### config.mk
export PLATFORM = ihp-sg13g2
export DESIGN_NAME = prog_loader
export DESIGN_NICKNAME = d
export VERILOG_FILES = /design/src/rtl/prog_loader.sv
export SDC_FILE = /design/constraint.sdc
export NUM_CORES = 1
export LEC_CHECK = 0
export BUFFER_PORTS_ARGS = -buffer_cell sg13g2_buf_2
export CAP_MARGIN = 20
export CORE_UTILIZATION = 62
export CTS_BUF_LIST = sg13g2_buf_8 sg13g2_buf_16
export DETAILED_ROUTE_END_ITERATION = 10
export PLACE_DENSITY = 0.95
export REMOVE_ABC_BUFFERS = 1
export SYNTH_ARGS = -nofsm -noshare
export SYNTH_HDL_FRONTEND = slang
export SYNTH_SLANG_ARGS = --single-unit
### constraint.sdc
create_clock -name Clk -period 2.8 [get_ports Clk]
set_clock_uncertainty 0.05 [all_clocks]
set_input_delay 0.14 -clock Clk [delete_from_list [all_inputs] [get_ports Clk]]
set_output_delay 0.14 -clock Clk [all_outputs]
set_load 0.01 [all_outputs]
### src/rtl/prog_loader.sv
`default_nettype none
// ============================================================================
// Module   : prog_loader
// Purpose  : Streams a length-prefixed byte image into 9-bit instruction memory.
// Revision : 1.0 - initial release
// ============================================================================
module prog_loader #(
   parameter int D = 12
) (
   input  logic          Clk,
   input  logic          Reset,
   input  logic          Start,
   input  logic [7:0]    RxData,
   input  logic          RxValid,
   output logic          RxReady,
   output logic          WrEn,
   output logic [D-1:0]  WrAddr,
   output logic [8:0]    WrData,
   output logic          Busy,
   output logic          Done,
   output logic          Error
);

   typedef enum logic [2:0] {
      S_IDLE   = 3'd0,
      S_LEN_LO = 3'd1,
      S_LEN_HI = 3'd2,
      S_INS_LO = 3'd3,
      S_INS_HI = 3'd4,
      S_FIN    = 3'd5
   } state_t;

   localparam logic [31:0] c_max_words = 32'(1) << D;

   state_t        r_state;
   logic [7:0]    r_len_lo;
   logic [7:0]    r_ins_lo;
   logic [15:0]   r_remain;
   logic [D-1:0]  r_addr;

   logic          w_accept;
   logic [15:0]   w_len;

   always_comb begin
      RxReady = 1'b0;
      case (r_state)
         S_LEN_LO, S_LEN_HI, S_INS_LO, S_INS_HI: RxReady = 1'b1;
         default:                                RxReady = 1'b0;
      endcase
   end

   assign Busy     = (r_state != S_IDLE);
   assign w_accept = RxValid && RxReady;
   assign w_len    = {RxData, r_len_lo};

   always_ff @(posedge Clk) begin
      if (Reset) begin
         r_state  <= S_IDLE;
         r_len_lo <= 8'd0;
         r_ins_lo <= 8'd0;
         r_remain <= 16'd0;
         r_addr   <= '0;
         WrEn     <= 1'b0;
         WrAddr   <= '0;
         WrData   <= 9'd0;
         Done     <= 1'b0;
         Error    <= 1'b0;
      end else begin
         WrEn <= 1'b0;
         Done <= 1'b0;
         case (r_state)
            S_IDLE: begin
               if (Start) begin
                  Error   <= 1'b0;
                  r_addr  <= '0;
                  r_state <= S_LEN_LO;
               end
            end
            S_LEN_LO: begin
               if (w_accept) begin
                  r_len_lo <= RxData;
                  r_state  <= S_LEN_HI;
               end
            end
            S_LEN_HI: begin
               if (w_accept) begin
                  r_remain <= w_len;
                  if (w_len == 16'd0) begin
                     r_state <= S_FIN;
                  end else if ({16'd0, w_len} > c_max_words) begin
                     // Oversized image: drop back to idle without touching memory.
                     Error   <= 1'b1;
                     r_state <= S_IDLE;
                  end else begin
                     r_state <= S_INS_LO;
                  end
               end
            end
            S_INS_LO: begin
               if (w_accept) begin
                  r_ins_lo <= RxData;
                  r_state  <= S_INS_HI;
               end
            end
            S_INS_HI: begin
               if (w_accept) begin
                  WrEn     <= 1'b1;
                  WrData   <= {RxData[0], r_ins_lo};
                  WrAddr   <= r_addr;
                  r_addr   <= r_addr + D'(1);
                  r_remain <= r_remain - 16'd1;
                  r_state  <= (r_remain == 16'd1) ? S_FIN : S_INS_LO;
               end
            end
            S_FIN: begin
               // Done lands the cycle after the last write strobe.
               Done    <= 1'b1;
               r_state <= S_IDLE;
            end
            default: r_state <= S_IDLE;
         endcase
      end
   end

endmodule
`default_nettype wire

### ihp-sg13g2_excerpts/config.mk
# Excerpt of ihp-sg13g2/config.mk
# The design's config.mk overrides what is set with ?=.
export DONT_USE_CELLS += \
sg13g2_lgcp_1 \
sg13g2_sighold \
sg13g2_slgcp_1 \
sg13g2_dfrbp_2
export IO_PLACER_V ?= Metal2
export IO_PLACER_H ?= Metal3
export MIN_ROUTING_LAYER    ?= Metal2
export MAX_ROUTING_LAYER    ?= Metal5
### ihp-sg13g2_excerpts/tech.lef
# Excerpt of ihp-sg13g2/lef/sg13g2_tech.lef
LAYER Metal1
  TYPE ROUTING ;
  DIRECTION HORIZONTAL ;
  PITCH 0.42 ;
  WIDTH 0.16 ;
END Metal1
LAYER Metal2
  TYPE ROUTING ;
  DIRECTION VERTICAL ;
  PITCH 0.48 ;
  WIDTH 0.20 ;
END Metal2
LAYER Metal3
  TYPE ROUTING ;
  DIRECTION HORIZONTAL ;
  PITCH 0.42 ;
  WIDTH 0.20 ;
END Metal3
LAYER Metal4
  TYPE ROUTING ;
  DIRECTION VERTICAL ;
  PITCH 0.48 ;
  WIDTH 0.20 ;
END Metal4
LAYER Metal5
  TYPE ROUTING ;
  DIRECTION HORIZONTAL ;
  PITCH 0.42 ;
  WIDTH 0.20 ;
END Metal5
# Excerpt of ihp-sg13g2/lef/sg13g2_stdcell.lef
SITE CoreSite
  CLASS CORE ;
  SIZE 0.48 BY 3.78 ;
END CoreSite
### ihp-sg13g2_excerpts/setRC.tcl
# Excerpt of ihp-sg13g2/setRC.tcl
# kohm/um and pF/um, for estimates until the routed wires are extracted.
set_layer_rc -layer Metal2 -resistance 2.53519E-03 -capacitance 1.69121E-04
set_layer_rc -layer Metal3 -resistance 1.54329E-03 -capacitance 1.82832E-04
set_layer_rc -layer Metal4 -resistance 6.31424E-04 -capacitance 1.66454E-04
set_layer_rc -layer Metal5 -resistance 6.84051E-04 -capacitance 8.57431E-05
set_wire_rc -signal -resistance 2.07259E-03 -capacitance 1.73072E-04
set_wire_rc -clock -resistance 2.48603E-03 -capacitance 1.44812E-04
### ihp-sg13g2_excerpts/cells.lib
/* An excerpt, not the whole library; the values are those that the flow read. Cells: for some kinds
   of gate, the type with the most total area after synthesis of the first run. It also covers part
   of the worst setup path after layout of the first run. Some of that path's arcs have their delay
   table, with only the index points near the path's slews and loads. Further tables are examples,
   with their first few index points only. Everything else is left out. */
/* ihp-sg13g2/lib/sg13g2_stdcell_typ_1p20V_25C.lib */
library (sg13g2_stdcell_typ_1p20V_25C) {
  delay_model : table_lookup;
  capacitive_load_unit (1,pf);
  leakage_power_unit : "1pW";
  time_unit : "1ns";
  voltage_unit : "1V";
  input_threshold_pct_fall : 50;
  input_threshold_pct_rise : 50;
  nom_temperature : 25;
  nom_voltage : 1.2;
  output_threshold_pct_fall : 50;
  output_threshold_pct_rise : 50;
  slew_lower_threshold_pct_fall : 20;
  slew_lower_threshold_pct_rise : 20;
  slew_upper_threshold_pct_fall : 80;
  slew_upper_threshold_pct_rise : 80;
  operating_conditions (sg13g2_stdcell_typ_1p20V_25C) {
    process : 1;
    temperature : 25;
    voltage : 1.2;
  }
  power_lut_template (POWER_7x7ds1) {
    variable_1 : input_transition_time;
    variable_2 : total_output_net_capacitance;
  }
  lu_table_template (TIMING_DELAY_7x7ds1) {
    variable_1 : input_net_transition;
    variable_2 : total_output_net_capacitance;
  }
  power_lut_template (passive_POWER_7x1ds1) {
    variable_1 : input_transition_time;
  }
  cell (sg13g2_a21oi_1) {
    area : 9.072;
    cell_leakage_power : 114.477;
    pin (Y) {
      direction : "output";
      function : "!((A1*A2)+B1)";
      max_capacitance : 0.3;
      timing () {
        related_pin : "A1";
        timing_sense : negative_unate;
        timing_type : combinational;
        cell_rise (TIMING_DELAY_7x7ds1) {
          index_1 ("0.0966, 0.174, 0.3294");
          index_2 ("0.001, 0.0234");
          values ( \
            "0.0726478, 0.211162", \
            "0.0867366, 0.238452", \
            "0.104241, 0.286579" \
          );
        }
      }
    }
    pin (A1) {
      direction : "input";
      capacitance : 0.00301392;
    }
    pin (A2) {
      direction : "input";
      capacitance : 0.00304949;
    }
    pin (B1) {
      direction : "input";
      capacitance : 0.00287829;
    }
  }
  cell (sg13g2_buf_1) {
    area : 7.2576;
    pin (X) {
      direction : "output";
      function : "A";
      max_capacitance : 0.3;
      timing () {
        related_pin : "A";
        timing_sense : positive_unate;
        timing_type : combinational;
        cell_rise (TIMING_DELAY_7x7ds1) {
          index_1 ("0.0966, 0.174");
          index_2 ("0.0234, 0.039");
          values ( \
            "0.149228, 0.192875", \
            "0.170779, 0.214343" \
          );
        }
      }
    }
    pin (A) {
      direction : "input";
      capacitance : 0.00226339;
    }
  }
  cell (sg13g2_dfrbpq_1) {
    area : 48.9888;
    cell_leakage_power : 510.516;
    pin (Q) {
      direction : "output";
      function : "IQ";
      max_capacitance : 0.3;
      timing () {
        related_pin : "CLK";
        timing_sense : non_unate;
        timing_type : rising_edge;
        cell_rise (TIMING_DELAY_7x7ds1) {
          index_1 ("0.0186, 0.0966");
          index_2 ("0.0234, 0.039");
          values ( \
            "0.221556, 0.264872", \
            "0.259702, 0.303134" \
          );
        }
      }
    }
    pin (CLK) {
      direction : "input";
      capacitance : 0.00276968;
      internal_power () {
        rise_power (passive_POWER_7x1ds1) {
          index_1 ("0.0186, 0.0966, 0.174");
          values ( \
            "0.0110468, 0.0106605, 0.0106869" \
          );
        }
      }
    }
    pin (D) {
      direction : "input";
      capacitance : 0.00141962;
    }
    pin (RESET_B) {
      direction : "input";
      capacitance : 0.00508666;
    }
    ff (IQ,IQN) {
      clear : "RESET_B'";
      clocked_on : "CLK";
      next_state : "D";
    }
  }
  cell (sg13g2_nand2_1) {
    area : 7.2576;
    cell_leakage_power : 81.2456;
    pin (Y) {
      direction : "output";
      function : "!(A*B)";
      max_capacitance : 0.3;
      timing () {
        related_pin : "B";
        timing_sense : negative_unate;
        timing_type : combinational;
        cell_fall (TIMING_DELAY_7x7ds1) {
          index_1 ("0.174, 0.3294, 0.6408, 1.263");
          index_2 ("0.001, 0.0234");
          values ( \
            "0.0739712, 0.196359", \
            "0.0923331, 0.247586", \
            "0.116725, 0.327295", \
            "0.151386, 0.445147" \
          );
        }
      }
      internal_power () {
        related_pin : "B";
        rise_power (POWER_7x7ds1) {
          index_1 ("0.0186, 0.0966");
          index_2 ("0.001, 0.0234, 0.039");
          values ( \
            "0.00191815, 0.00206323, 0.00203896", \
            "0.00176814, 0.00192937, 0.00193448" \
          );
        }
      }
    }
    pin (A) {
      direction : "input";
      capacitance : 0.00288593;
    }
    pin (B) {
      direction : "input";
      capacitance : 0.00297812;
    }
  }
  cell (sg13g2_nand2b_1) {
    area : 9.072;
    pin (Y) {
      direction : "output";
      function : "!(!A_N*B)";
      max_capacitance : 0.3;
      timing () {
        related_pin : "B";
        timing_sense : negative_unate;
        timing_type : combinational;
        cell_fall (TIMING_DELAY_7x7ds1) {
          index_1 ("0.0966, 0.174");
          index_2 ("0.0234, 0.039");
          values ( \
            "0.167966, 0.232847", \
            "0.198831, 0.266945" \
          );
        }
      }
    }
    pin (A_N) {
      direction : "input";
      capacitance : 0.00224218;
    }
    pin (B) {
      direction : "input";
      capacitance : 0.00302537;
    }
  }
  cell (sg13g2_nor2_1) {
    area : 7.2576;
    cell_leakage_power : 82.9235;
    pin (Y) {
      direction : "output";
      function : "!(A+B)";
      max_capacitance : 0.3;
    }
    pin (A) {
      direction : "input";
      capacitance : 0.00304068;
    }
    pin (B) {
      direction : "input";
      capacitance : 0.00291906;
    }
  }
  cell (sg13g2_nor3_1) {
    area : 9.072;
    pin (Y) {
      direction : "output";
      function : "!(A+B+C)";
      max_capacitance : 0.3;
      timing () {
        related_pin : "C";
        timing_sense : negative_unate;
        timing_type : combinational;
        cell_rise (TIMING_DELAY_7x7ds1) {
          index_1 ("0.0966, 0.174, 0.3294");
          index_2 ("0.0234, 0.039, 0.0648");
          values ( \
            "0.28532, 0.42247, 0.648649", \
            "0.315647, 0.452484, 0.678887", \
            "0.375461, 0.516709, 0.74326" \
          );
        }
      }
    }
    pin (A) {
      direction : "input";
      capacitance : 0.00301098;
    }
    pin (B) {
      direction : "input";
      capacitance : 0.00302226;
    }
    pin (C) {
      direction : "input";
      capacitance : 0.00289876;
    }
  }
  cell (sg13g2_o21ai_1) {
    area : 9.072;
    cell_leakage_power : 126.64;
    pin (Y) {
      direction : "output";
      function : "!((A1+A2)*B1)";
      max_capacitance : 0.3;
    }
    pin (A1) {
      direction : "input";
      capacitance : 0.00337155;
    }
    pin (A2) {
      direction : "input";
      capacitance : 0.0033406;
    }
    pin (B1) {
      direction : "input";
      capacitance : 0.00320963;
    }
  }
}
# Word level (Yosys, flattened, before mapping)
# Cells that the tools add are included.
[word_totals]
ff_bits = 71
inputBits = 12
out_inout_bits = 26
elab_cells = 66
[op_classes]
add_sub_neg = 2
magnitude_cmp = 1
n_eq_ne = 13
n_mux = 23
n_bitwise = 1
n_reduce_logical = 16
[ops]
columns = ["operator", "n"]
rows = [
  ["two-way mux 16 bit", 2],
  ["case mux 16 bit (2 select lines)", 1],
  ["two-way mux 12 bit", 2],
  ["case mux 12 bit (2 select lines)", 1],
  ["two-way mux 3 bit", 7],
  ["== test 16 x 1 -> 1 bit (second input constant)", 1],
  ["> comparator 16 x 13 -> 1 bit (second input constant)", 1],
  ["zero test 16 bit", 1],
  ["subtractor 16 x 1 -> 16 bit (second input constant)", 1],
  ["case mux 3 bit (5 select lines)", 1],
  ["inequality test 2 bit (second input constant)", 7],
  ["adder 12 x 1 -> 12 bit (second input constant)", 1],
  ["AND reduction 5 bit", 2],
  ["two-way mux 1 bit", 7],
  ["== test 3 x 2 -> 1 bit (second input constant)", 2],
  ["== test 3 bit (second input constant)", 2],
  ["AND reduction 2 bit", 3],
  ["AND reduction 3 bit", 2],
  ["nonzero test 2 bit", 3],
  ["OR reduction 4 bit", 1],
  ["== test 3 x 1 -> 1 bit (second input constant)", 1],
  ["zero test 3 bit", 1],
  ["nonzero test 3 bit", 1],
  ["two-way mux 2 bit", 1],
  ["4 further kinds", 4],
]

# Depth between registers and ports, before layout
# Gate-level depths: netlist of the first run.
[depth]
word_depth = 6
mapped_depth = 7
mapped_depth_nobuf = 5

# Worst setup path after synthesis of the first run
# OpenSTA, ideal clock, no wires.
[synth_timing]
path_type = "register to register"
from = "register r_state[2]"
to = "register r_addr[11]"
setup_time_ns = 0.125
arrival_ns = 1.039
required_ns = 2.625
setup_slack_ns = 1.586
stages_incl_launch_ff = 8
path_buffers = 2
synth_period_minus_slack_ns = 1.214
cell_sequence = "dfrbpq_1 > buf_8 > mux2_2 > and4_1 > buf_8 > nand4_1 > or3_1 > a21oi_1"
[synth_via]
elab_chain_len = 6
elab_cells_between_ends = 13
classes_between = "eq/ne: 6; mux: 2; reduce/logical: 5"
[synth_rtl]
columns = ["element", "line", "rtl"]
rows = [
  ["from (decl)", "35", "state_t r_state;"],
  ["from (signal assigned)", "112", "r_state <= (r_remain == 16'd1) ? S_FIN : S_INS_LO;"],
  ["== test 3 bit (tied with other cells)", "46, 71", ""],
  ["OR reduction 4 bit", "46", "case (r_state)"],
  ["two-way mux 1 bit", "46", ""],
  ["logical AND 1 bit", "53", "assign w_accept = RxValid && RxReady;"],
  ["inequality test 2 bit (no source line)", "-", ""],
  ["AND reduction 3 bit (no source line)", "-", ""],
  ["to (signal assigned)", "110", "r_addr <= r_addr + D'(1);"],
  ["to (decl)", "39", "logic [D-1:0] r_addr;"],
]
# Parallel ways exist; a longest one is shown, timed or not.
# A chain may end at the register's enable or synchronous reset.

# Final worst setup path of the first run
[layout_timing]
from = "register r_state[1]"
to = "register r_ins_lo[1]"
[layout_via]
elab_chain_len = 5
elab_cells_between_ends = 8
classes_between = "eq/ne: 4; mux: 1; reduce/logical: 3"
[layout_rtl]
columns = ["element", "line", "rtl"]
rows = [
  ["== test 3 bit (tied with other cells)", "46", ""],
  ["OR reduction 4 bit", "46", ""],
  ["two-way mux 1 bit", "46", ""],
  ["logical AND 1 bit", "53", ""],
  ["AND reduction 2 bit (no source line) *", "-", ""],
  ["to (signal assigned)", "101", "r_ins_lo <= RxData;"],
  ["to (decl)", "37", "logic [7:0] r_ins_lo;"],
]
# Every way passes the cells marked *; elsewhere a longest branch is shown, timed or not.

# The excerpt's cells in the synthesized netlist of the first run
[synth_cells_by_type]
columns = ["cell_type", "n", "total_area_um2"]
rows = [
  ["dfrbpq_1", 71, 3478.2],
  ["nand2_1", 83, 602.4],
  ["a21oi_1", 49, 444.5],
  ["nor2_1", 37, 268.5],
  ["o21ai_1", 22, 199.6],
  ["buf_1", 19, 137.9],
  ["nand2b_1", 12, 108.9],
  ["nor3_1", 12, 108.9],
  ["other types (25)", 114, 1315.1],
  ["total", 419, 6663.9],
]

# Slew, load and delay along the final worst setup path of the first run
# With extracted wires. A load is pins plus wire; the timer also models wire resistance, so a delay can differ from the table's value at that load.
[layout_launch]
path_type = "register to register"
launch_clk_at_ns = 0.2955
[layout_path_arcs]
columns = ["cell_type", "pins", "edge_in_out", "input_wire_delay_ns", "input_slew_ns", "fanout", "load_pF", "cell_delay_ns"]
rows = [
  ["dfrbpq_1", "CLK to Q", "rise to rise", 0.0000, 0.0281, 6, 0.0270, 0.2359],
  ["buf_1", "A to X", "rise to rise", 0.0003, 0.1154, 5, 0.0278, 0.1665],
  ["buf_1", "A to X", "rise to rise", 0.0001, 0.1194, 7, 0.0290, 0.1709],
  ["nand2b_1", "B to Y", "rise to fall", 0.0006, 0.1244, 4, 0.0296, 0.2049],
  ["nor3_1", "C to Y", "fall to rise", 0.0005, 0.1821, 8, 0.0499, 0.5507],
  ["nand2_1", "B to Y", "rise to fall", 0.0009, 0.6379, 1, 0.0070, 0.1731],
  ["a21oi_1", "A1 to Y", "fall to rise", 0.0001, 0.1223, 1, 0.0070, 0.1154],
]
[layout_capture]
arrival_ns = 1.9154
required_ns = 2.9088
setup_slack_ns = 0.9935

==> flow_summary.yaml, run 1 <==
outcome:
  status: "complete, but fails checks"
  violations: "fanout limit"
logic_synthesis:
  ys_seq_area_frac: 0.522
  yosysMostFrequentCell: "nand2_1"
  ys_ff_latch: 71
  synthTopCellsByCount: "83 x nand2_1, 71 x dfrbpq_1, 49 x a21oi_1, 37 x nor2_1, 22 x o21ai_1"
  ys.flop_type: "dfrbpq_1"
  synth_compound_area_frac: 0.132
  ys_types: 33
  synth_top_area_frac: 0.522
  synth.largest_area_cell: "dfrbpq_1"
  yosys.area_share.simple: 0.255
  synth_area_um2: 6660
  ys_warn_count: 1
  synth_area_leaders: "dfrbpq_1 52%, nand2_1 9.0%, a21oi_1 6.7%"
  syn_avg_cell_area_um2: 15.9
  synth_comb_area_leader: "simple AND/OR/NAND/NOR gates"
  synthXorXnorAreaFrac: 0.0261
  synth_mux_area_frac: 0.0221
  syn_inst: 419
cts:
  cts.repair.resized: 0
  path_clk_slew_ns: 0.03
  clock-sinks: 71
  numCtsBuffers: 17
  clockRootBuffer: "buf_8"
  clk_latency_ns: 0.30
  cts_tree: "done"
  cts_buffer_depth: 2
  htree_num_levels: 4
floorplan:
  row_count: 27
  die_area_um2: 19200
  nWellTaps: 0
  core_um2: 10500
  die_x_um: 139
  die_y_um: 139
  initial_core_util: 0.633
  io_pins: 38
global_route:
  antenna_found_initial: 0
  grt_max_degree: 17
  grt_pass1_wl_mm: 24.4
  grt_overflow: 0
  grt.total_usage: 0.116
  grt_pass1_vias: 3472
detailed_routing:
  postRouteAntennaNets: 0
  drtIter0Drc: 536
  wire_per_inst_um: 28.7
  num_vias: 3767
  wl_mm: 16.1
  drt-vias-per-instance: 6.74
  drt-pass1-iter-count: 4
  drc: 0
min_path:
  min-delay-path-class: "input port to register"
  hold_start: "RxData[7]"
place:
  dpl.cell_count: 531
  place.gp.congestion: 0.483
  io_buffers: 37
  placed_area_um2: 7510
  dp_worst_setup_slack_ns: 1.22
  dp_hpwl_mm: 10.2
worst_setup_path:
  worst-setup-path-type: "register to register"
  cp-start-kind: "register"
  crit_family: "simple AND/OR/NAND/NOR gates"
  cp_max_fo: 8
  startpoint: "r_state[1]"
  slowest_stage: "nor3_1"
  worstPathCellList: "buf_1 > buf_1 > nand2b_1 > nor3_1 > nand2_1 > a21oi_1"
  worstPathArrival_ns: 1.92
  critPathMaxStageDelay_ns: 0.55
  reg2reg_slack_ns: 0.99
  crit_required_ns: 2.91
  cp_num_buf_inv: 2
  r2r_start: "r_state[1]"
  endpoint_kind: "register"
  crit_path_frequent_cell: "buf_1"
timing:
  relSlewSlack: 0.746
  setup_tns_ns: 0
  tightestPinTransition_ns: 0.638
  setup_viol: 0
  fin_crit_sh: 0.645
  min_period_ns: 1.81
  fin_ws_ns: 0.993
  drv_fanout: 1
  rsz0062_at_grt: "false"
  slew_viol_final: 0
  hold_violations: 0
  fmax_mhz: 554
cells_and_area:
  antenna_cells: 0
  syn2layout_area_growth_pct: 25.1
  fin_cells: 559
  final_area_um2: 8340
  drive_gt1_frac: 0.111
  fin_nets: 564
pwr:
  power.density_nw_per_um2: 333
  leakagePower_nw: 199
  irDropWorstVdd_mv: 3.90
job:
  maxCapViolations: 0
-- state kept, by name, indices dropped and copies added, names as in the netlist --
name and flops:
WrEn 1, Error 1, WrData 9, r_remain 16
r_ins_lo 8, r_addr 12, r_len_lo 8, r_state 3
Done 1, WrAddr 12
-- kinds of logic after synthesis --
logic type / after synthesis
mux: 8
compound gates: 90
buf+inv: 37
flops: 71
xor+xnor: 12
simple gates: 200
other cells: 1
-- metrics by stage --
| stage | power, mW | hold slack (ns) | util |
|---|---|---|---|
| after floorplan | 1.48 | 0.143 | - |
| after global placement | 1.53 | 0.232 | 0.713 |
| after detailed placement | 1.53 | 0.237 | 0.713 |
| after CTS | 2.77 | 0.00419 | 0.790 |
| after global routing | 2.83 | 0.0127 | 0.792 |
| final | 2.78 | 0.0242 | 0.792 |
-- worst paths after layout --
kind | end | cells past startpoint
worst max-delay path | r_ins_lo[1] | 6
worst min-delay path | r_ins_lo[7] | 3
worst max register to register | r_ins_lo[1] | 6
worst min register to register | WrData[7] | 2
-- per-layer routing --
| metal | wire (um) | up-vias | part of all wire | GRT usage |
|---|---|---|---|---|
| Metal1 | - | 1692 | - | - |
| Metal2 | 8060 | 1721 | 0.50 | 0.331 |
| Metal3 | 5680 | 336 | 0.35 | 0.145 |
| Metal4 | 2180 | 18 | 0.14 | 0.0143 |
| Metal5 | 129 | - | 0.0080 | 0.000371 |
-- placed cells by master (no fill, tap or decap), types with 16 or more instances in the layout --
master,synthesis,layout
buf_16,0,16
nand2_1,83,83
nor2_1,37,37
dfrbpq_1,71,71
buf_2,2,37
inv_1,14,23
a21oi_1,49,49
tiehi,1,71
buf_1,19,28
o21ai_1,22,22
-- cell type report --
| type | instances | area (um2) |
|---|---|---|
| fill | 389 | 2190 |
| timing repair buffer | 67 | 572 |
| sequential | 71 | 3480 |
| clock inverter | 9 | 49.0 |
| clock buffer | 17 | 749 |
| inverter | 14 | 76.2 |
| tie | 71 | 515 |
| multi-input combinational | 310 | 2900 |
-- worst reg2reg max path, stage by stage, from the launching register on --
cell	delay [ns]
dfrbpq_1	0.24
buf_1	0.17
buf_1	0.17
nand2b_1	0.21
nor3_1	0.55
nand2_1	0.17
a21oi_1	0.12
-- report_power, final --
group / switching [mW] / internal [mW]
clock network: 0.372 / 0.863
registers: 0.0112 / 1.39
logic: 0.0916 / 0.0443
total: 0.475 / 2.30
-- repair_timing --
| action | 4_1_cts | 5_1_grt |
|---|---|---|
| setup buffers | 0 | 0 |
| hold buffers | 1 | 1 |
| hold endpoints to repair | 1 | 1 |
Note: power is estimated with default switching activity, not from simulation.
==> inputs of run 2 (changes only) <==
ABC_AREA = 1   (was default)
CORE_UTILIZATION = 53   (was 62)
PLACE_DENSITY = 0.88   (was 0.95)
clock period = 1.5 ns   (was 2.8 ns; I/O delays follow)
==> run 2 against run 1 <==
  * The flow still finishes with violations (fanout limit)
  * Utilization down 7.8 points
  * Cell area down 0.81%
  * Critical path type unchanged
  * Routed wire length down 24%
  * Sequential power up 110%
  * Clock power up 83%
  * First-iteration DRC count down 47%
  * Combinational power rose to 6.7 times the previous value
  * Fmax up 32%
  * Largest cell class unchanged
  * Register-to-register slack worse by 0.86 ns
==> flow_summary.yaml, run 2 <==
worst_setup_path:
  crit_required_ns: 1.62
  timing.rr.end: "r_addr[9]"
  rr_worst_depth: 12
  reg2reg_slack_ns: 0.14
  worst-setup-path-type: "register to register"
  endpoint_kind: "register"
  worstPathArrival_ns: 1.48
  cp-start-kind: "register"
  cp_max_fo: 7
  r2r_start: "r_state[1]"
place:
  dp_hpwl_mm: 9.23
  place.gp.congestion: 0.483
  io_buffers: 37
  placed_area_um2: 7320
  dp_worst_setup_slack_ns: 0.134
pwr:
  p_clk_frac: 0.371
  p_switching_mw: 1.36
  leakagePower_nw: 262
  swShare: 0.222
  internal_power_mw: 4.76
  combinationalPowerShare: 0.149
  seqPwrFrac: 0.481
  irDropWorstVdd_mv: 7.65
  power.density_nw_per_um2: 740
timing:
  fin_crit_sh: 0.909
  min_period_ns: 1.36
  relSlewSlack: 0.896
  rsz0062_at_grt: "false"
  drv_fanout: 1
  tightestPinTransition_ns: 0.261
  setup_viol: 0
  fmax_mhz: 733
  hold_violations: 0
  slew_viol_final: 0
  setup_tns_ns: 0
  fin_ws_ns: 0.136
logic_synthesis:
  synth_area_um2: 6400
  ys_seq_area_frac: 0.544
  synthTopCellsByCount: "71 x dfrbpq_1, 62 x a21oi_1, 56 x o21ai_1, 51 x inv_1, 43 x nand2_1"
  synth.largest_area_cell: "dfrbpq_1"
  ys.flop_type: "dfrbpq_1"
  ys_ff_latch: 71
  synth_top_area_frac: 0.544
  syn_avg_cell_area_um2: 15.2
  ys_warn_count: 1
  ys_types: 27
  syn_inst: 422
  yosysMostFrequentCell: "dfrbpq_1"
  synth_area_leaders: "dfrbpq_1 54%, a21oi_1 8.8%, o21ai_1 7.9%"
floorplan:
  core_um2: 11600
  die_x_um: 145
  row_count: 28
  die_area_um2: 21000
  die_y_um: 145
  io_pins: 38
  initial_core_util: 0.552
  nWellTaps: 0
cells_and_area:
  drive_gt1_frac: 0.123
  fin_nets: 581
  final_area_um2: 8270
  final_cell_mix: "71 x dfrbpq_1, 71 x tiehi, 62 x a21oi_1"
  largestRegisters: "r_remain: 16 flops, WrAddr: 12 flops, r_addr: 12 flops"
  syn2layout_area_growth_pct: 29.3
  largest_register_ffs: 16
  antenna_cells: 0
  final_core_util: 0.714
  regMostFlops: "r_remain"
cts:
  clock-sinks: 71
  clk_latency_ns: 0.30
  cts_buffer_depth: 2
  path_clk_slew_ns: 0.03
  clockRootBuffer: "buf_8"
  htree_num_levels: 4
  numCtsBuffers: 17
  cts_tree: "done"
detailed_routing:
  postRouteAntennaNets: 0
  num_vias: 3290
  wire_per_inst_um: 21.1
  drt-vias-per-instance: 5.71
  drc: 0
  drtIter0Drc: 286
  wl_mm: 12.1
  drt-pass1-iter-count: 5
global_route:
  grt_overflow: 0
  grt_max_degree: 17
  grt_use_metal4: 0.000436
  grt_pass1_wl_mm: 20.0
  metal2_usage: 0.231
  grt.busiest_layer: "Metal2"
  grt_util_metal3: 0.113
  grt_pass1_vias: 3148
  grt.total_usage: 0.0823
  antenna_found_initial: 0
outcome:
  violations: "fanout limit"
  status: "complete, but fails checks"
min_path:
  whs_path_depth: 4
  hold_start: "RxValid"
  hold_path_end: "r_state[2]"
  min-delay-path-class: "input port to register"
job:
  maxCapViolations: 0
## run 2: cell types whose count changed in the layout (fill, tap and decap cells not counted), moves of 5 or more
cell	change
a21oi_1	+13
or2_1	-5
a22oi_1	-10
mux2_1	-7
nand2_1	-40
inv_1	+37
dlygate4sd3_1	+7
nor3_1	+5
nand3_1	+6
and2_1	-7
xor2_1	-7
o21ai_1	+34
## run 2: worst max-delay path, cell delays in order (launching register included)
cell and delay (ns):
dfrbpq_1 0.24, nor2_2 0.11, nand2_2 0.11, nor2b_2 0.08, buf_2 0.12, nor2_2 0.08, nor2b_2 0.08, nand2_1 0.06
inv_1 0.06, nand3_1 0.08, inv_1 0.06, nor2_1 0.04, nor3_2 0.06
## run 2: power by group through the flow
stage                     clock network (mW)  logic, mW  registers, mW
after floorplan                            0      0.603           2.93
after global placement                     0      0.826           2.95
after detailed placement                   0      0.864           2.96
after CTS                               2.30      0.890           2.94
after global routing                    2.37       1.03           2.96
final                                   2.27      0.911           2.94
## run 2: timing repair
action / CTS / global route
hold buffers: 9 / 0
hold endpoints to repair: 18 / 0
setup buffers: 0 / 0
endpoints found under the setup margin: 0 / 12
gates resized for setup: 0 / 3
## run 2: kinds of logic (layout without fill, tap and decap cells)
family / count (synthesis) / in the layout / share of synthesized area
buf+inv: 71 / 155 / 0.0686
other cells: 1 / 71 / 0.00113
flops: 71 / 71 / 0.544
simple gates: 158 / 158 / 0.213
xor+xnor: 1 / 1 / 0.00227
compound gates: 120 / 120 / 0.172
## run 2: final cells by class
cell class,instances,area [um2]
clock inverter,9,49.0
inverter,53,292
tie,71,515
clock buffer,17,749
multi-input combinational,279,2480
sequential,71,3480
timing repair buffer,76,706
fill,524,3310
## run 2: per-layer routing
metal / vias up / wire (um)
Metal1: 1701 / -
Metal2: 1430 / 6510
Metal3: 157 / 4790
Metal4: 2 / 833
Metal5: - / 4
## run 2: stage by stage
stage / power, mW / cells / hold slack (ns)
4_1_cts: 6.13 / 576 / 0.00629
5_1_grt: 6.36 / 576 / 0.0271
3_5_place_dp: 3.82 / 541 / 0.194
6_report: 6.12 / 576 / 0.0211
3_3_place_gp: 3.78 / 541 / 0.193
2_1_floorplan: 3.54 / 474 / 0.0777
## run 2: worst max-delay path by stage
stage | startpoint | end | cells past startpoint
after global placement | r_state[1] | r_remain[0] | 9
after floorplan | r_state[1] | r_remain[14] | 9
after CTS | r_state[1] | r_addr[11] | 10
after global routing | r_state[1] | WrData[6] | 8
final | r_state[1] | r_addr[9] | 12
after detailed placement | r_state[1] | r_addr[9] | 12
==> inputs of run 3 (changes only) <==
--- a/config.mk
+++ b/config.mk
@@ -10,5 +10,4 @@
 export CAP_MARGIN = 20
 export CORE_UTILIZATION = 53
-export CTS_BUF_LIST = sg13g2_buf_8 sg13g2_buf_16
 export DETAILED_ROUTE_END_ITERATION = 10
 export PLACE_DENSITY = 0.88
==> constraint.sdc (replaced) <==
create_clock -name Clk -period 1.5 [get_ports Clk]
set_clock_uncertainty 0.05 [all_clocks]
set_input_delay 0.3 -clock Clk [delete_from_list [all_inputs] [get_ports Clk]]
set_output_delay 0.3 -clock Clk [all_outputs]
set_load 0.01 [all_outputs]
==> run 3 against run 2 <==
  * The flow still finishes with violations (fanout limit)
  * Routed wire length decreased by 4.1%
  * Hold slack improved by 0.062 ns
  * First-iteration DRC count increased by 18%
  * Global-route usage decreased by 0.32 points
  * Flip-flop and latch count unchanged
  * Total power decreased by 15%
  * Critical path depth decreased by 7
  * Via count decreased by 3.1%
  * Sequential power about the same
  * Largest power group unchanged
  * Count of clock-buffer cells in the layout unchanged
  * Critical path type is now register to output pin
  * Highest routed layer is now Metal4
==> flow_summary.yaml, run 3 (synthesized netlist as in run 2, its figures left out) <==
outcome:
  status: "complete, but fails checks"
  violations: "fanout limit"
place:
  io_buffers: 37
  place.gp.congestion: 0.495
  dpl.cell_count: 541
  dp_worst_setup_slack_ns: 0.148
  dp_hpwl_mm: 9.11
cts:
  htree_num_levels: 4
  clock-sinks: 71
  cts_buffer_depth: 2
  cts_tree: "done"
  post-cts-setup-buffers: 0
  clk_latency_ns: 0.33
  numCtsBuffers: 17
  clockRootBuffer: "buf_4"
  path_clk_slew_ns: 0.03
cells_and_area:
  syn2layout_area_growth_pct: 21.7
  final_core_util: 0.672
  fillers: 590
  fin_cells: 567
  drive_gt1_frac: 0.132
  fin_nets: 572
  antenna_cells: 0
  largestRegisters: "r_remain: 16 flops, WrAddr: 12 flops, r_addr: 12 flops"
  regMostFlops: "r_remain"
  final_cell_mix: "71 x tiehi, 70 x dfrbpq_1, 62 x a21oi_1"
  final_common_cell: "tiehi"
  largest_register_ffs: 16
pwr:
  leakagePower_nw: 274
  irDropWorstVdd_mv: 8.39
  power.density_nw_per_um2: 668
  total_power_mw: 5.20
floorplan:
  die_x_um: 145
  io_pins: 38
  die_area_um2: 21000
  die_y_um: 145
  core_um2: 11600
  initial_core_util: 0.552
  nWellTaps: 0
  row_count: 28
detailed_routing:
  wl_mm: 11.6
  wire_per_inst_um: 20.5
  drc: 0
  postRouteAntennaNets: 0
  drtIter0Drc: 337
  drt-pass1-iter-count: 4
  num_vias: 3189
  drt-vias-per-instance: 5.62
global_route:
  grt.total_usage: 0.0791
  grt_pass1_wl_mm: 19.2
  antenna_found_initial: 0
  grt_overflow: 0
  grt_max_degree: 17
  grt_pass1_vias: 3254
min_path:
  min-delay-path-class: "input port to register"
worst_setup_path:
  cp-start-kind: "register"
  cp_max_fo: 7
  crit_required_ns: 1.15
  endpoint_kind: "output pin"
  worstPathArrival_ns: 1.01
  worst-setup-path-type: "register to output pin"
timing:
  fmax_mhz: 734
  tightestPinTransition_ns: 0.271
  slew_viol_final: 0
  relSlewSlack: 0.892
  hold_violations: 0
  drv_fanout: 1
  min_period_ns: 1.36
  setup_tns_ns: 0
  rsz0062_at_grt: "false"
  fin_ws_ns: 0.137
  setup_viol: 0
  fin_crit_sh: 0.909
job:
  maxCapViolations: 0
run 3: timing repair:
item,in CTS,in global routing
hold buffers,0,0
endpoints found under the setup margin,0,6
gates resized for setup,0,3
run 3: routing by layer:
metal,global-route usage,vias up,routed length [um]
Metal1,-,1681,-
Metal2,0.209,1397,6370
Metal3,0.117,111,4680
Metal4,0.00196,0,597
Metal5,0,-,0
run 3: per-stage QoR:
stage / hold slack (ns) / cell area, um2
2_1_floorplan: 0.221 / 6760
3_3_place_gp: 0.230 / 7340
3_5_place_dp: 0.234 / 7340
4_1_cts: 0.0772 / 7780
5_1_grt: 0.0782 / 7790
6_report: 0.0831 / 7790
run 3: cell type report:
type	instances	area, um2	area share
sequential	71	3480	0.447
multi-input combinational	279	2480	0.319
timing repair buffer	67	577	0.0741
tie	71	515	0.0662
clock buffer	17	392	0.0503
inverter	53	292	0.0375
clock inverter	9	49.0	0.00629
run 3: power by group:
group	internal, mW	total, mW	switching, mW
sequential	2.83	2.94	0.107
combinational	0.313	0.914	0.601
clock	0.821	1.35	0.526
run 3: worst paths after layout:
path	start	to	slack, ns	cells past startpoint
worst max-delay path	r_state[1]	RxReady	0.14	5
worst min-delay path	Reset	r_addr[0]	0.08	2
worst max register to register	r_remain[0]	r_remain[12]	0.17	11
worst min register to register	r_ins_lo[0]	WrData[0]	0.24	2
run 3: worst max-delay path, stage by stage (launching register included):
cell and delay, ns:
dfrbpq_2 0.22, nor2_2 0.10, nand2_1 0.09, buf_1 0.11
and2_1 0.09, buf_2 0.08
